$ cat config.mk
export PLATFORM = ihp-sg13g2
export DESIGN_NAME = sp_ram_pl_flat
export DESIGN_NICKNAME = d
export VERILOG_FILES = /design/src/rtl/sp_ram_pl_pkg.sv /design/src/rtl/sp_ram_pl_if.sv /design/src/rtl/sp_ram_pl_rd_pipe.sv /design/src/rtl/sp_ram_pl.sv /design/src/flat_wrapper.sv
export SDC_FILE = /design/constraint.sdc
export NUM_CORES = 1
export LEC_CHECK = 0
export ABC_AREA = 1
export BUFFER_PORTS_ARGS = -buffer_cell sg13g2_buf_2
export CORE_UTILIZATION = 25
export CTS_CLUSTER_DIAMETER = 200
export DETAILED_ROUTE_END_ITERATION = 12
export GPL_ROUTABILITY_DRIVEN = 0
export GPL_TIMING_DRIVEN = 0
export PLACE_DENSITY = 0.52
export SYNTH_ARGS = -nofsm -noshare
export SYNTH_HDL_FRONTEND = slang
export SYNTH_SLANG_ARGS = --single-unit
$ cat constraint.sdc
create_clock -name clk -period 1.45 [get_ports clk]
set_clock_uncertainty 0.1 [all_clocks]
set_input_delay 0.29 -clock clk [delete_from_list [all_inputs] [get_ports clk]]
set_output_delay 0.29 -clock clk [all_outputs]
set_load 0.005 [all_outputs]
$ cat src/rtl/sp_ram_pl_pkg.sv
// Shared types and helpers for the pipelined single-port RAM.
// Parity support in the RAM is enabled with SP_RAM_PARITY_EN.
package sp_ram_pkg;

  typedef enum logic {
    ST_CLEAR = 1'b0,
    ST_READY = 1'b1
  } state_e;

  localparam int RD_LAT_MAX = 4;
  localparam int MAX_BYTES  = 32;

  // Even parity of every byte lane; callers cast the result down to their lane count.
  function automatic logic [MAX_BYTES-1:0] byte_par(input logic [8*MAX_BYTES-1:0] d);
    logic [MAX_BYTES-1:0] r;
    for (int i = 0; i < MAX_BYTES; i++) r[i] = ^d[8*i +: 8];
    return r;
  endfunction

endpackage

$ cat src/rtl/sp_ram_pl_if.sv
// Access bus of sp_ram_pl: request side driven by the master, read return by the RAM.
// Parity lanes are always present; they only carry meaning with SP_RAM_PARITY_EN.
interface sp_ram_pl_if #(
  parameter int ADD_WD  = 4,
  parameter int DATA_WD = 32
);
  logic                   cs;
  logic                   rnw;
  logic [ADD_WD-1:0]      add;
  logic [DATA_WD-1:0]     wr_data;
  logic [DATA_WD/8-1:0]   wr_be;
  logic                   par_inj;
  logic [DATA_WD-1:0]     rd_data;
  logic                   rd_valid;
  logic [DATA_WD/8-1:0]   rd_perr;
  logic                   busy;

  modport master (
    output cs, rnw, add, wr_data, wr_be, par_inj,
    input  rd_data, rd_valid, rd_perr, busy
  );

  modport slave (
    input  cs, rnw, add, wr_data, wr_be, par_inj,
    output rd_data, rd_valid, rd_perr, busy
  );
endinterface

$ cat src/rtl/sp_ram_pl_rd_pipe.sv
// Delay line for read returns; data only advances with its valid so the tail holds.
// Used by sp_ram_pl regardless of SP_RAM_PARITY_EN; STAGES = 0 is a pass-through.
module sp_ram_rd_pipe #(
  parameter int WIDTH  = 36,
  parameter int STAGES = 1
) (
  input  logic             clk,
  input  logic             rst,
  input  logic             vld_i,
  input  logic [WIDTH-1:0] dat_i,
  output logic             vld_o,
  output logic [WIDTH-1:0] dat_o
);

  logic             vld_pipe_q [STAGES:0];
  logic [WIDTH-1:0] dat_pipe_q [STAGES:0];

  assign vld_pipe_q[0] = vld_i;
  assign dat_pipe_q[0] = dat_i;

  for (genvar s = 1; s <= STAGES; s++) begin : g_stg
    always_ff @(posedge clk) begin
      if (rst) begin
        vld_pipe_q[s] <= 1'b0;
        dat_pipe_q[s] <= '0;
      end else begin
        vld_pipe_q[s] <= vld_pipe_q[s-1];
        if (vld_pipe_q[s-1]) dat_pipe_q[s] <= dat_pipe_q[s-1];
      end
    end
  end

  if (STAGES == 0) begin : g_thru
    logic unused_clk_rst;
    assign unused_clk_rst = clk ^ rst;
  end

  assign vld_o = vld_pipe_q[STAGES];
  assign dat_o = dat_pipe_q[STAGES];

endmodule

$ cat src/rtl/sp_ram_pl.sv
// Single-port RAM with byte enables, post-reset hardware clear and registered read latency.
// Define SP_RAM_PARITY_EN to store and check one even-parity bit per byte.
module sp_ram_pl
  import sp_ram_pkg::*;
#(
  parameter int add_wd  = 4,
  parameter int data_wd = 32,
  parameter int depth   = 16,
  parameter int rd_lat  = 2,
  parameter int wr_thru = 0
) (
  input  logic    clk,
  input  logic    rst,
  sp_ram_pl_if.slave bus
);

  localparam int NB = data_wd / 8;
  localparam int PW = data_wd + NB;

  if ((data_wd % 8) != 0 || depth > (1 << add_wd) || rd_lat < 1 || rd_lat > RD_LAT_MAX)
  begin : g_bad_cfg
    $error("sp_ram_pl: illegal parameter combination");
  end

  state_e              state_q, state_d;
  logic [add_wd-1:0]   cnt_q, cnt_d;
  logic                clr_we, acc, in_rng, wr_en, launch;
  logic [data_wd-1:0]  rd_word, merged, s1_dat_d;
  logic [NB-1:0]       s1_perr_d;
  logic                s1_vld_q;
  logic [data_wd-1:0]  s1_dat_q;
  logic [NB-1:0]       s1_perr_q;
  logic                pipe_vld;
  logic [PW-1:0]       pipe_dat;
  logic [data_wd-1:0]  mem_q [depth];

  always_ff @(posedge clk) begin
    if (rst) begin
      state_q <= ST_CLEAR;
      cnt_q   <= '0;
    end else begin
      state_q <= state_d;
      cnt_q   <= cnt_d;
    end
  end

  always_comb begin
    state_d = state_q;
    cnt_d   = cnt_q;
    clr_we  = 1'b0;
    case (state_q)
      ST_CLEAR: begin
        clr_we = 1'b1;
        cnt_d  = cnt_q + 1'b1;
        if (cnt_q == add_wd'(depth - 1)) begin
          state_d = ST_READY;
          cnt_d   = '0;
        end
      end
      default: ;
    endcase
  end

  assign acc    = bus.cs && (state_q == ST_READY);
  assign in_rng = int'(bus.add) < depth;
  assign wr_en  = acc && !bus.rnw && in_rng;
  assign launch = acc && (bus.rnw || (wr_thru != 0));

  always_comb begin
    rd_word = in_rng ? mem_q[bus.add] : '0;
    for (int b = 0; b < NB; b++)
      merged[8*b +: 8] = bus.wr_be[b] ? bus.wr_data[8*b +: 8] : rd_word[8*b +: 8];
    s1_dat_d = '0;
    if (in_rng) s1_dat_d = bus.rnw ? rd_word : merged;
  end

  // Memory is left alone while rst is high, so a write coinciding with reset is lost.
  always_ff @(posedge clk) begin
    if (!rst) begin
      if (clr_we) begin
        mem_q[cnt_q] <= '0;
      end else if (wr_en) begin
        for (int b = 0; b < NB; b++)
          if (bus.wr_be[b]) mem_q[bus.add][8*b +: 8] <= bus.wr_data[8*b +: 8];
      end
    end
  end

`ifdef SP_RAM_PARITY_EN
  logic [NB-1:0] par_q [depth];
  logic [NB-1:0] par_rd, wpar, par_new, par_sel;

  always_comb begin
    par_rd  = in_rng ? par_q[bus.add] : '0;
    wpar    = NB'(byte_par((8*MAX_BYTES)'(bus.wr_data))) ^ {NB{bus.par_inj}};
    par_new = (bus.wr_be & wpar) | (~bus.wr_be & par_rd);
    par_sel = bus.rnw ? par_rd : par_new;
    s1_perr_d = '0;
    if (in_rng) s1_perr_d = NB'(byte_par((8*MAX_BYTES)'(s1_dat_d))) ^ par_sel;
  end

  always_ff @(posedge clk) begin
    if (!rst) begin
      if (clr_we) begin
        par_q[cnt_q] <= '0;
      end else if (wr_en) begin
        for (int b = 0; b < NB; b++)
          if (bus.wr_be[b]) par_q[bus.add][b] <= wpar[b];
      end
    end
  end
`else
  logic unused_par_inj;
  assign unused_par_inj = bus.par_inj;
  assign s1_perr_d      = '0;
`endif

  // Stage 1: registered array read; data only loads on a launch so the output holds.
  always_ff @(posedge clk) begin
    if (rst) begin
      s1_vld_q  <= 1'b0;
      s1_dat_q  <= '0;
      s1_perr_q <= '0;
    end else begin
      s1_vld_q <= launch;
      if (launch) begin
        s1_dat_q  <= s1_dat_d;
        s1_perr_q <= s1_perr_d;
      end
    end
  end

  sp_ram_rd_pipe #(
    .WIDTH  (PW),
    .STAGES (rd_lat - 1)
  ) u_rd_pipe (
    .clk   (clk),
    .rst   (rst),
    .vld_i (s1_vld_q),
    .dat_i ({s1_perr_q, s1_dat_q}),
    .vld_o (pipe_vld),
    .dat_o (pipe_dat)
  );

  assign bus.rd_data  = pipe_dat[data_wd-1:0];
  assign bus.rd_valid = pipe_vld;
  assign bus.rd_perr  = pipe_vld ? pipe_dat[PW-1:data_wd] : '0;
  assign bus.busy     = (state_q == ST_CLEAR);

endmodule

$ cat src/flat_wrapper.sv
// flat-port wrapper written by rule: the top's interface ports become plain ports
module sp_ram_pl_flat import sp_ram_pkg::*;
#(
  parameter int add_wd  = 4,
  parameter int data_wd = 32,
  parameter int depth   = 16,
  parameter int rd_lat  = 2,
  parameter int wr_thru = 0
)
  (clk, rst, bus_cs, bus_rnw, bus_add, bus_wr_data, bus_wr_be, bus_par_inj, bus_rd_data, bus_rd_valid, bus_rd_perr, bus_busy);
  sp_ram_pl_if #(.ADD_WD((4)), .DATA_WD((32))) bus_i ();
  input  logic clk;
  input  logic rst;
  input wire logic [$bits(bus_i.cs)-1:0] bus_cs;
  input wire logic [$bits(bus_i.rnw)-1:0] bus_rnw;
  input wire logic [$bits(bus_i.add)-1:0] bus_add;
  input wire logic [$bits(bus_i.wr_data)-1:0] bus_wr_data;
  input wire logic [$bits(bus_i.wr_be)-1:0] bus_wr_be;
  input wire logic [$bits(bus_i.par_inj)-1:0] bus_par_inj;
  output wire logic [$bits(bus_i.rd_data)-1:0] bus_rd_data;
  output wire logic [$bits(bus_i.rd_valid)-1:0] bus_rd_valid;
  output wire logic [$bits(bus_i.rd_perr)-1:0] bus_rd_perr;
  output wire logic [$bits(bus_i.busy)-1:0] bus_busy;
  assign bus_i.cs = bus_cs;
  assign bus_i.rnw = bus_rnw;
  assign bus_i.add = bus_add;
  assign bus_i.wr_data = bus_wr_data;
  assign bus_i.wr_be = bus_wr_be;
  assign bus_i.par_inj = bus_par_inj;
  assign bus_rd_data = bus_i.rd_data;
  assign bus_rd_valid = bus_i.rd_valid;
  assign bus_rd_perr = bus_i.rd_perr;
  assign bus_busy = bus_i.busy;
  sp_ram_pl #(.add_wd(add_wd), .data_wd(data_wd), .depth(depth), .rd_lat(rd_lat), .wr_thru(wr_thru)) u_core (.clk(clk), .rst(rst), .bus(bus_i));
endmodule
# Yosys cells after proc, flatten, opt, wreduce, memory -nomap -nowiden
# Memory sizes are Yosys's and may differ from the RTL's.
# Index checks and enable logic that the tools add are counted.
[totals]
mem_count = 1
elab_cells = 49
ff_bits = 71
ram_bits = 512
[classes]
n_mux = 34
bitwise_logic = 1
reduce_logical = 5
eq_ne = 1
n_addsub = 1
[mem_list]
columns = ["name", "depth", "width", "rd", "rd_ports_with_merged_regs", "write_ports", "line", "rtl"]
rows = [
  ["u_core.mem_q", 16, 32, 1, 0, 1, "sp_ram_pl.sv:35", "logic [data_wd-1:0] mem_q [depth];"],
]
[ops]
columns = ["cell", "count"]
rows = [
  ["$mux 32", 2],
  ["$mux 8", 4],
  ["$reduce_or 32->1", 1],
  ["$mux 1", 25],
  ["$mux 4", 3],
  ["$add 4x1->4 const B", 1],
  ["$eq 4x4->1 const B", 1],
  ["$logic_and 1x1->1", 3],
  ["$logic_not 1->1", 1],
  ["$not 1->1", 1],
]

# Depth between registers and ports, before layout
# Gate-level depths: netlist of run 1.
[depth]
ltp_word = 8
mapped_depth = 15
ltp_nobuf = 10

# Hierarchy
# From an unflattened synthesis of run 1, not the netlist that was laid out.
[hier_totals]
hier_cells = 4000
area_unflattened_um2 = 61500.9
[by_module_without_submodules]
columns = ["module", "n_inst", "seq_area_each_um2", "area_each_um2", "cells_per_inst"]
rows = [
  ["sp_ram_pl", 1, 26943.8, 57632.6, 3733],
  ["sp_ram_rd_pipe", 1, 1812.6, 3868.3, 267],
]

# Worst setup path before layout of run 1
# Ideal clock, no wire load.
[synth_timing]
path_kind = "input to register"
from = "input bus_rnw"
to = "memory u_core.mem_q[13][15]"
path_buffers = 6
path_slack_ps = -133
t_arrival_ps = 1364
stages = 15
cell_sequence = "buf_8 nor2_1 o21ai_1 buf_8 nand2_2 buf_8 nand2_2 nand2_2 nor2_2 buf_8 buf_8 nand3_1 buf_4 nand2_2 nand2_1"
[synth_via]
elab_chain_cells = 8
word_cells_on_any_way = 22
classes_between = "19 x mux; 3 x reduce/logical"
[synth_lines]
columns = ["element", "line", "rtl"]
rows = [
  ["start: declaration", "flat_wrapper.sv:15", "input wire logic [$bits(bus_i.rnw)-1:0] bus_rnw;"],
  ["$logic_not 1->1 (*)", "sp_ram_pl.sv:66", "assign wr_en = acc && !bus.rnw && in_rng;"],
  ["$logic_and 1x1->1 (*)", "sp_ram_pl.sv:66", ""],
  ["$mux 1", "sp_ram_pl.sv:82", "end else if (wr_en) begin"],
  ["$mux 1", "sp_ram_pl.sv:80", "if (clr_we) begin"],
  ["$mux 1", "sp_ram_pl.sv:79", "if (!rst) begin"],
  ["$mux 1 (implied by the code)", "sp_ram_pl.sv:84", "if (bus.wr_be[b]) mem_q[bus.add][8*b +: 8] <= bus.wr_data[8*b +: 8];"],
  ["$reduce_or 32->1 (no source line)", "n/a", ""],
  ["$mux 32 (no source line) / $mux 4 (equally long branches)", "n/a", ""],
  ["end: declaration", "sp_ram_pl.sv:35", ""],
]
# Every way passes the cells marked *; elsewhere a longest branch is shown, timed or not.

# Worst setup path after layout of run 1
[layout_timing]
from = "register u_core.state_q"
to = "memory u_core.mem_q[13][24]"
[layout_via]
elab_chain_cells = 8
word_cells_on_any_way = 25
classes_between = "22 x mux; 3 x reduce/logical"
[layout_lines]
columns = ["element", "line", "rtl"]
rows = [
  ["start: declaration", "sp_ram_pl.sv:25", "state_e state_q, state_d;"],
  ["start signal: assignment", "sp_ram_pl.sv:42", "state_q <= state_d;"],
  ["$logic_and 1x1->1", "sp_ram_pl.sv:64", "assign acc = bus.cs && (state_q == ST_READY);"],
  ["$logic_and 1x1->1", "sp_ram_pl.sv:66", ""],
  ["$mux 1", "sp_ram_pl.sv:82", ""],
  ["$mux 1", "sp_ram_pl.sv:80", ""],
  ["$mux 1", "sp_ram_pl.sv:79", ""],
  ["$mux 1 (implied by the code)", "sp_ram_pl.sv:84", ""],
  ["$reduce_or 32->1 (no source line)", "n/a", ""],
  ["$mux 32 (no source line) / $mux 4 (equally long branches)", "n/a", ""],
]
# Parallel ways exist; a longest one is shown, timed or not.

==> results of run 1 <==
kinds of logic (layout without fill, tap and decap cells):
| logic type | after synthesis | after routing | synth area share, % |
|---|---|---|---|
| buffers and inverters | 639 | 1256 | 13.1 |
| DFF | 583 | 583 | 47.9 |
| AOI/OAI and AO/OA | 543 | 543 | 8.34 |
| other | 2 | 589 | 0.0244 |
| and+or+nand+nor | 2090 | 2090 | 30.1 |
| muxes | 15 | 15 | 0.457 |
power groups by stage:
stage | clock network (mW) | registers, mW | logic, mW
after floorplan | 0 | 22.0 | 1.27
after global placement | 0 | 22.0 | 2.20
after detailed placement | 0 | 22.0 | 2.42
after CTS | 15.1 | 21.8 | 3.01
after global routing | 15.7 | 21.8 | 3.39
final | 15.2 | 21.8 | 3.25
timing repair:
action,in CTS,in global routing
cloned,0,0
endpoints found under the setup margin,544,545
pin swaps,231,148
gates resized for setup,986,244
hold buffers,1,0
setup buffers,139,46
hold endpoints to repair,2,0
cell usage after synthesis:
library cell  instances
a21o_1               10
a21oi_1             276
a221oi_1              1
and2_1                6
buf_1               113
buf_16               50
buf_2                81
buf_4               133
buf_8                35
dfrbpq_1            583
inv_1               223
inv_2                 3
inv_4                 1
mux2_1               15
nand2_1             803
nand2_2             307
nand2b_1             12
nand3_1             710
nand4_1               1
nor2_1              100
nor2_2               27
nor2b_1              46
nor3_1               78
o21ai_1             256
tiehi                 1
tielo                 1
per-layer routing:
layer / GRT usage, % / vias to the layer above / share of wire [%]
Metal2: 23.3 / 15300 / 45
Metal4: 1.54 / 120 / 8.3
Metal5: 0.149 / - / 0.64
Metal3: 18.1 / 1541 / 46
Metal1: - / 14900 / -
state kept, by name, summed over array words and instances, names as in the netlist:
signal / count
u_core.state_q: 1
u_core.cnt_q: 4
u_core.s1_dat_q: 32
u_core.mem_q: 512
u_core.s1_vld_q: 1
u_core.u_rd_pipe.dat_o: 32
u_core.u_rd_pipe.vld_o: 1
worst min path at each step:
stage / slack, ns / endpoint / depth (start not counted)
2_1_floorplan: 0.17 / u_core.mem_q[9][14]$_DFFE_PP_ / 2
6_report: 0.09 / u_core.s1_vld_q$_SDFF_PP0_ / 3
3_3_place_gp: 0.17 / u_core.mem_q[10][14]$_DFFE_PP_ / 2
4_1_cts: 0.02 / u_core.s1_vld_q$_SDFF_PP0_ / 3
3_5_place_dp: 0.18 / u_core.mem_q[3][25]$_DFFE_PP_ / 2
5_1_grt: 0.02 / u_core.u_rd_pipe.dat_o[31]$_SDFFE_PP0P_ / 5
placed cells by master (no fill, tap or decap), drive strengths merged, types with 78 or more instances in the layout:
cell type and n:
a21oi 276, buf 1027, dfrbpq 583, inv 228
nand2 1110, nand3 710, nor2 127, nor3 78
o21ai 256, tiehi 583
stage by stage:
| stage | hold slack [ns] | power (mW) | worst slack (ns) |
|---|---|---|---|
| 2_1_floorplan | 0.166 | 23.3 | -0.114 |
| 3_3_place_gp | 0.175 | 24.2 | -1.22 |
| 3_5_place_dp | 0.178 | 24.4 | -1.94 |
| 4_1_cts | 0.0197 | 40.0 | -0.364 |
| 5_1_grt | 0.0206 | 40.9 | -0.524 |
| 6_report | 0.0946 | 40.3 | -0.470 |
layout make-up:
class	count	area share, %
Antenna cell	2	0.0133
Buffer	405	9.87
Clock buffer	97	5.39
Clock inverter	1	0.00667
Inverter	227	1.56
Multi-Input combinational cell	2648	30.3
Sequential cell	583	35.0
Tie cell	587	5.22
Timing Repair Buffer	526	12.6
critical path: cells and delay by family (launching register included):
kind                   cells  cell delay, ns
buffers and inverters      8            0.76
flip-flops                 1            0.19
AO/OA/AOI/OAI              1            0.10
AND/OR/NAND/NOR            8            0.65
==> impl_results.md, run 1 <==
* H-tree depth at 4
* Unrepaired setup endpoints after global routing: true
* Fill count at 15,200
* TritonCTS clock tree: done
* Max incr delay on CP at between 0.15 and 0.2 ns
* VDD IR max at 0.0418 V
* Multi-input gate area in the final layout at 24,700 sq um
* First-pass GRT wire length at 304,000 um
* Vias in the first global route at between 30,000 and 40,000
* Die H at 523 um
* Total core area at 236,000 sq um
* DRT iter0 DRCs at between 2,000 and 3,000
* Sw Share at between 15 and 20%
* Clk buf depth at 3
* Die ar. at ~270,000 sq um
* Critical-path cell list: nand2_2 > nor2_2 > o21ai_1 > buf_2 > buf_8 > nand3_1 > nand2_2 > buf_1 > nor2_2 > buf_8 > buf_16 > buf_16 > nand3_1 > buf_8 > buf_1 > nand2_2 > nand2_2
* Final WS setup at -0.470 ns
* Worst-margin pin slew at roughly 0.57 ns
* Via Count at 31,900
* Util after Layout at between 30% and 40%
* Total GRT Usage at 10.7%
* Crit. Startpoint: u_core.state_q$_SDFF_PP0_
* Critical Path Source Type: register
* Well Taps at 0
* Internal power at roughly 33 mW
* Syn avg cell area at about 15 sq um
* Final net count at 5,113
* Share of cells above drive strength 1 at a little under a third
* Pwr dens at ~500 nW/um^2
* Remaining DRCs at 0
* Wire per inst at about 45 um
* Crit path max fanout at 8
* YS warnings at 1
* Largest net degree at the start of global routing at 17
* Most used cell, CP: nand2_2
* Seq cells post-synth at just under 600
* Status: finished with violations
* Final ANT Viol Nets at 0
* FF-to-FF setup slack at -0.47 ns
* Register Area at between 20,000 and 30,000 sq um
* Worst EP required at around 1.6 ns
* Synth area leader: dfrbpq_1
* Inst Count DP at roughly 4,800
* Synth top area share at between 40% and 50%
* Slowest cell on crit path: dfrbpq_2
* Mapped Area at 59,600 sq um
* I/O pin cnt at slightly above 80
* Worst r2r src: u_core.state_q$_SDFF_PP0_
* Metal3 WL at 107,000 um
* CTS clk-pin slew, worst paths at approximately 0.030 ns
* Placed cell area at approximately 67,000 sq um
* Worst Setup End Kind: register
* Setup TNS at -197.24 ns
* Area growth syn-to-layout at 36.9%
* Num CTS Buffers at 90
* Max-fanout violation count at 1
* Number of max-cap violations at 0
* Die width at around 520 um
* Fmax at about 0.52 GHz
* Initial core utilization at between 20% and 30%
* Metal2 wire length at 103,000 um
* Netlist cell types at 26
* Post-Layout Inst Area at 81,600 sq um
* R2r endpoint: u_core.mem_q[13][24]$_DFFE_PP_
* Fin. Hold Viols at 0
* Final Max Tran Viols at 0
* Gr ovfl total at 0
* Setup violations, final at approximately 540
* Worst EP arrival at 2.07 ns
* Clock power frac at a little under two fifths
* Hold Path Class: in2reg
* Reg power frac at approximately 54%
* Final wirelength at 230,000 um
* Worst skew pair latency at around 0.37 ns
* Final Critical Period at ~1.9 ns
* Violated checks: fanout limit, setup timing
* Post-Syn Instances at between 3,000 and 4,000
* Sw Pwr at 7.44 mW
* Via density at between 6 and 7
* Period utilization at 132%
* Cell Rows at 128
* Final Non-Filler Cells at 5,076
* First-pass DRT Iterations at 5
* Gate power share at under 10%
* CP endpoint: u_core.mem_q[13][24]$_DFFE_PP_
* Initial antenna violation count at 2
* Crit Path Class: reg2reg
* Hold wc startpoint: rst
* Leak at around 10,000 nW
* R2r worst-path depth at 17
* Post-synthesis sequential area ratio at 47.9%
* Dpl hpwl at 183,000 um
* Slew margin rel. at between 70% and 80%
* Ranking of synthesized cells by area: dfrbpq_1, nand3_1, nand2_1
* Clock tree root buffer cell: buf_16
* Clk sink count at just under 600
* WL Metal4 at just under 20,000 um
* Port bufs at 72
(Power assumes the default switching activity.)
==> run 2: changes to the inputs <==
- CELL_PAD_IN_SITES_DETAIL_PLACEMENT: not set -> 1
- CELL_PAD_IN_SITES_GLOBAL_PLACEMENT: not set -> 1
- PLACE_DENSITY: 0.52 -> 0.6
- SETUP_SLACK_MARGIN: not set -> 0.3
==> impl_results.md, run 2 (synthesis gave the netlist of run 1 again) <==
* Final ANT Viol Nets at 0 (unchanged)
* Slew margin rel. at 77.5% (+0.13 points)
* I/O pin cnt at 83 (unchanged)
* Die ar. at 274,000 sq um (unchanged)
* Multi-input gate area in the final layout at 24,900 sq um (+0.62%)
* Critical Path Source Type: register
* Num CTS Buffers at 90 (unchanged)
* Metal3 Usage GRT at 20.0% (+1.9 points)
* Die H at 523 um (unchanged)
* Gr ovfl total at 0 (unchanged)
* Port bufs at 72 (unchanged)
* Commonest non-fill, non-tap cell in the layout: nand3_1
* Final WS setup at -0.626 ns (-0.156 ns)
* Wire per inst at 49.5 um (+9.0%)
* Final hold slack at 0.108 ns (+0.0129 ns)
* Status: finished with violations
* Worst EP arrival at 2.21 ns (+0.14 ns)
* Final Critical Period at 2.08 ns (+0.156 ns)
* Vias in the first global route at 31,800 (+3.3%)
* Setup TNS at -246.25 ns (-49.01 ns)
* Max-fanout violation count at 1 (unchanged)
* Register Area at 28,600 sq um (about the same)
* CTS clk-pin slew, worst paths at 0.03 ns (about the same)
* Clk buf depth at 3 (unchanged)
* Violated checks: fanout limit, setup timing
* Metal4 usage at 1.21% (-0.33 points)
* Top reg by flops: u_core.mem_q
* Worst skew pair latency at 0.36 ns (about the same)
* Final net count at 5,157 (+0.86%)
* Setup violations, final at 544 (unchanged)
* GR peak layer: Metal2
* Design Power at 40.9 mW (+1.6%)
* Area growth syn-to-layout at 41.7%
* Fmax at 0.482 GHz (-7.5%)
* Worst Setup End Kind: register
* Fill count at 16,300 (+7.0%)
* Crit. Startpoint: u_core.state_q$_SDFF_PP0_
* Hold wc startpoint: rst
* Clk sink count at 583 (unchanged)
* First-pass DRT Iterations at 5 (unchanged)
* Crit path max fanout at 8 (unchanged)
* Initial antenna violation count at 3 (+1)
* Fin. Hold Viols at 0 (unchanged)
* Critical-path cell list: nand2_2 > nor2_2 > o21ai_1 > buf_8 > buf_16 > buf_16 > nand3_1 > nand2_2 > buf_1 > nor2_2 > buf_8 > buf_16 > buf_16 > buf_8 > nand3_1 > buf_8 > nand2_2 > nand2_2
* Via density at 6.31 (+0.56%)
* Worst-margin pin slew at 0.565 ns (-0.00330 ns)
* DRT iter0 DRCs at 2,883 (-1.4%)
* Cell Rows at 128 (unchanged)
* Clock tree root buffer cell: buf_16
* Largest net degree at the start of global routing at 17 (unchanged)
* Remaining DRCs at 0 (unchanged)
* Most frequent cells in the layout: nand3_1, nand2_2, tiehi
* Post-placement setup slack at -2.13 ns (-0.191 ns)
* Worst EP required at 1.58 ns (-0.02 ns)
* Inst Count DP at 4,811 (+0.021%)
* Final wirelength at 253,000 um (+9.9%)
* Leak at 9810 nW (-4.8%)
* Crit Path Class: reg2reg
* Period utilization at 143% (+11 points)
* Slowest cell on crit path: dfrbpq_2
* Worst r2r src: u_core.state_q$_SDFF_PP0_
* Total GRT Usage at 11.7% (+1.0 points)
* Pwr dens at 485 nW/um^2 (-1.8%)
* First-pass GRT wire length at 330,000 um (+8.8%)
* Die width at 523 um (unchanged)
* Number of max-cap violations at 0 (unchanged)
* Share of cells above drive strength 1 at 33.8% (+2.0 points)
* Final Non-Filler Cells at 5,118 (+0.83%)
* Well Taps at 0 (unchanged)
* TritonCTS clock tree: done
* Via Count at 32,300 (+1.4%)
* Initial core utilization at 25.2% (unchanged)
* ANT cells at 0 (-2)
* GR Layer Usage Metal2 at 25.9% (+2.6 points)
* Max incr delay on CP at 0.18 ns (about the same)
* Dpl hpwl at 196,000 um (+7.5%)
* Total core area at 236,000 sq um (unchanged)
* VDD IR max at 0.0261 V (-38%)
* H-tree depth at 4 (unchanged)
* Largest register FFs at 512 (unchanged)
* Final Max Tran Viols at 0 (unchanged)
* Unrepaired setup endpoints after global routing: true
* Hold Path Class: in2reg
==> run 2: changes by cell type in the layout (fill, tap and decap cells not counted), sizes merged <==
cell       previous run  this run
buf                1027      1071
antennanp             2         0
==> run 2: layout make-up <==
class,count,area share [%]
repair buffers,563,14.1
flip-flops and latches,583,33.8
inverters,227,1.54
clock buffers,97,5.21
tie cells,587,5.05
multi-input cells,2648,29.5
plain buffers,412,10.7
clock inverters,1,0.00645
==> run 2: path summary, 6_finish.rpt <==
path	endpoint	slack, ns	cells after the start
worst max-delay path	u_core.mem_q[10][5]$_DFFE_PP_	-0.63	18
worst min-delay path	u_core.s1_vld_q$_SDFF_PP0_	0.11	3
worst max register to register	u_core.mem_q[10][5]$_DFFE_PP_	-0.63	18
worst min register to register	u_core.mem_q[1][24]$_DFFE_PP_	0.18	2
==> run 2: what timing repair did <==
action | CTS | global route
setup buffers | 152 | 56
gates resized for setup | 1087 | 281
pin swaps | 280 | 188
endpoints found under the setup margin | 577 | 584
hold buffers | 1 | 0
hold endpoints to repair | 2 | 0
==> run 2: stage by stage <==
| step | util, % | area [sq um] |
|---|---|---|
| after floorplan | - | 65200 |
| after CTS | 34.7 | 81900 |
| after global routing | 35.8 | 84400 |
| after detailed placement | 28.8 | 67900 |
| final | 35.8 | 84400 |
| after global placement | 27.9 | 65800 |
==> run 2: power by group <==
group	switching [mW]	internal [mW]
combinational	2.22	1.58
sequential	0.0140	21.8
clock	5.55	9.72
==> run 2: critical path, delay by kind of cell, from the launching register on <==
kind / cells / cell delay (ns)
AO/OA/AOI/OAI: 1 / 0.10
buffers and inverters: 9 / 0.83
flip-flops: 1 / 0.18
AND/OR/NAND/NOR: 8 / 0.72
==> run 2: metal layers <==
| metal | up-vias | routed length, um | part of all wire [%] |
|---|---|---|---|
| Metal3 | 1449 | 118000 | 47 |
| Metal4 | 74 | 18400 | 7.3 |
| Metal2 | 15800 | 116000 | 46 |
| Metal5 | - | 1040 | 0.41 |
| Metal1 | 15000 | - | - |
==> run 3: changes to the inputs <==
- CORE_ASPECT_RATIO: not set -> 0.8
==> impl_results.md, run 3 (synthesis gave the netlist of run 1 again) <==
* Status: finished with violations
* Violated checks: fanout limit, setup timing
* Largest register FFs at 512 (unchanged)
* Gate power share at 8.5% (-0.8 points)
* Period utilization at 138% (-4.7 points)
* Die width at 581 um (+11%)
* Placed cell area at 67,900 sq um (unchanged)
* Most used cell, CP: nand2_2
* Dpl hpwl at 198,000 um (+0.59%)
* Unrepaired setup endpoints after global routing: true
* Slowest cell on crit path: nand3_1
* Worst EP arrival at 2.15 ns (-0.06 ns)
* Vias in the first global route at 32,100 (+1.1%)
* Reg power frac at 53.8% (+0.4 points)
* Setup violations, final at 548 (+0.74%)
* Max incr delay on CP at 0.22 ns (+0.04 ns)
* Crit Path Class: reg2reg
* Fill count at 16,500 (+1.4%)
* Inst Count DP at 4,811 (unchanged)
* Via Count at 31,800 (-1.6%)
* Commonest non-fill, non-tap cell in the layout: nand3_1
* Total core area at 237,000 sq um (+0.46%)
* Cell Rows at 115 (-10%)
* Setup TNS at -247.98 ns (-1.73 ns)
* H-tree depth at 4 (unchanged)
* Leak at 9930 nW (+1.3%)
* Remaining DRCs at 0 (unchanged)
* Top reg by flops: u_core.mem_q
* Gr ovfl total at 0 (unchanged)
* Area growth syn-to-layout at 38.9%
* Worst Path Buf+Inv at 8 (-1)
* Total GRT Usage at 11.6% (-0.052 points)
* Family with the most delay on the worst path: buffers and inverters
* Final net count at 5,144 (-0.25%)
* CTS clk-pin slew, worst paths at 0.03 ns (about the same)
* Clk buf depth at 3 (unchanged)
* Worst-margin pin slew at 0.574 ns (+0.00884 ns)
* Clock power frac at 37.7% (+0.4 points)
* Post-placement setup slack at -1.82 ns (+0.316 ns)
* Clock tree root buffer cell: buf_16
* Final Non-Filler Cells at 5,114 (-0.078%)
* Wire per inst at 49.4 um (-0.11%)
* Hold Path Class: in2reg
* Num CTS Buffers at 90 (unchanged)
* Max-fanout violation count at 2 (+1)
* Internal power at 32.9 mW (-0.71%)
* Die H at 472 um (-9.9%)
* Fin. Hold Viols at 0 (unchanged)
* Initial core utilization at 25.1% (-0.11 points)
* I/O pin cnt at 83 (unchanged)
* Via density at 6.21 (-1.6%)
* Final Critical Period at 2.01 ns (-0.0677 ns)
* Pwr dens at 491 nW/um^2 (+1.3%)
* Clk sink count at 583 (unchanged)
* Critical Path Source Type: register
* DRT iter0 DRCs at 2,405 (-17%)
* Final ANT Viol Nets at 0 (unchanged)
* Post-Layout Inst Area at 82,700 sq um (-2.0%)
* First-pass GRT wire length at 330,000 um (-0.15%)
* Worst EP required at 1.59 ns (about the same)
* Sw Pwr at 7.70 mW (-1.0%)
* Final wirelength at 253,000 um (-0.19%)
* Slew margin rel. at 77.1% (-0.35 points)
* First-pass DRT Iterations at 5 (unchanged)
* Critical-path cell list: nand2_2 > nor2_2 > o21ai_1 > buf_4 > buf_8 > nand2_2 > buf_8 > buf_16 > nand2_2 > nand2_2 > nor2_2 > buf_8 > buf_16 > buf_16 > nand3_1 > buf_8 > nand2_2 > nand2_2
* Crit path max fanout at 8 (unchanged)
* Final WS setup at -0.558 ns (+0.0677 ns)
* Final Max Tran Viols at 0 (unchanged)
* Most frequent cells in the layout: nand3_1, nand2_2, tiehi
* Port bufs at 72 (unchanged)
* Largest net degree at the start of global routing at 17 (unchanged)
* Design Power at 40.6 mW (-0.77%)
* Worst Setup End Kind: register
* Share of cells above drive strength 1 at 31.8% (-2.0 points)
* Sw Share at 19.0% (-0.047 points)
* Worst skew pair latency at 0.36 ns (about the same)
* Well Taps at 0 (unchanged)
* Initial antenna violation count at 2 (-1)
* TritonCTS clock tree: done
* Fmax at 0.498 GHz (+3.4%)
* Die ar. at 274,000 sq um (about the same)
* Number of max-cap violations at 0 (unchanged)
* VDD IR max at 0.0247 V (-5.2%)
-- run 3: changes by cell type in the layout (fill, tap and decap cells not counted), moves of 8 or more --
cell | previous run | this run
nand2_2 | 652 | 635
nor3_1 | 55 | 74
nand2_1 | 458 | 475
antennanp | 0 | 9
buf_4 | 125 | 117
a21oi_1 | 242 | 259
buf_1 | 123 | 159
buf_16 | 311 | 280
a21oi_2 | 34 | 17
nor3_2 | 23 | 4
-- run 3: layout make-up --
type                            count  area (sq um)  area share, %
Clock inverter                      1          5.44        0.00658
Tie cell                          587          4260           5.15
Antenna cell                        9          49.0         0.0592
Inverter                          227          1280           1.55
Timing Repair Buffer              550         10800           13.0
Buffer                            412          8810           10.6
Sequential cell                   583         28600           34.5
Multi-Input combinational cell   2648         24600           29.7
Clock buffer                       97          4400           5.32
-- run 3: path summary, 6_finish.rpt --
path / endpoint / cells after the start / slack (ns) / start
worst min register to register: u_core.mem_q[3][22]$_DFFE_PP_ / 2 / 0.18 / u_core.mem_q[3][22]$_DFFE_PP_
worst max register to register: u_core.mem_q[6][21]$_DFFE_PP_ / 18 / -0.56 / u_core.state_q$_SDFF_PP0_
worst max-delay path: u_core.mem_q[6][21]$_DFFE_PP_ / 18 / -0.56 / u_core.state_q$_SDFF_PP0_
worst min-delay path: u_core.mem_q[15][22]$_DFFE_PP_ / 5 / 0.17 / bus_wr_data[22]
-- run 3: what timing repair did --
action | CTS | global route
gates resized for setup | 984 | 210
setup buffers | 148 | 47
hold buffers | 1 | 0
setup endpoints to repair | 603 | 607
pin swaps | 249 | 150
hold endpoints to repair | 4 | 0
-- run 3: routing by layer --
| metal | global-route usage [%] | wire length (um) | up-vias | part of all wire (%) |
|---|---|---|---|---|
| Metal4 | 0.920 | 13600 | 107 | 5.4 |
| Metal2 | 24.0 | 111000 | 15500 | 44 |
| Metal3 | 21.5 | 127000 | 1211 | 50 |
| Metal1 | - | - | 15000 | - |
| Metal5 | 0.183 | 1780 | - | 0.70 |
-- run 3: worst reg2reg max path: cells and delay by family, from the launching register on --
kind                   cells  stage delay, ns
AO/OA/AOI/OAI              1            0.06
flip-flops                 1            0.18
AND/OR/NAND/NOR            9            0.77
buffers and inverters      8            0.79
-- run 3: power groups by stage --
stage / logic (mW) / registers, mW / clock network (mW)
floorplan: 1.35 / 22.0 / 0
global placement: 2.35 / 22.0 / 0
detailed placement: 2.60 / 22.0 / 0
CTS: 3.22 / 21.8 / 15.2
global route: 3.57 / 21.8 / 15.8
finish: 3.45 / 21.8 / 15.3
-- run 3: stage by stage --
stage	utilization [%]	hold WS (ns)
final	34.9	0.175
after global routing	34.9	0.0778
after CTS	34.1	0.0502
after detailed placement	28.6	0.177
after global placement	27.8	0.175
after floorplan	-	0.166
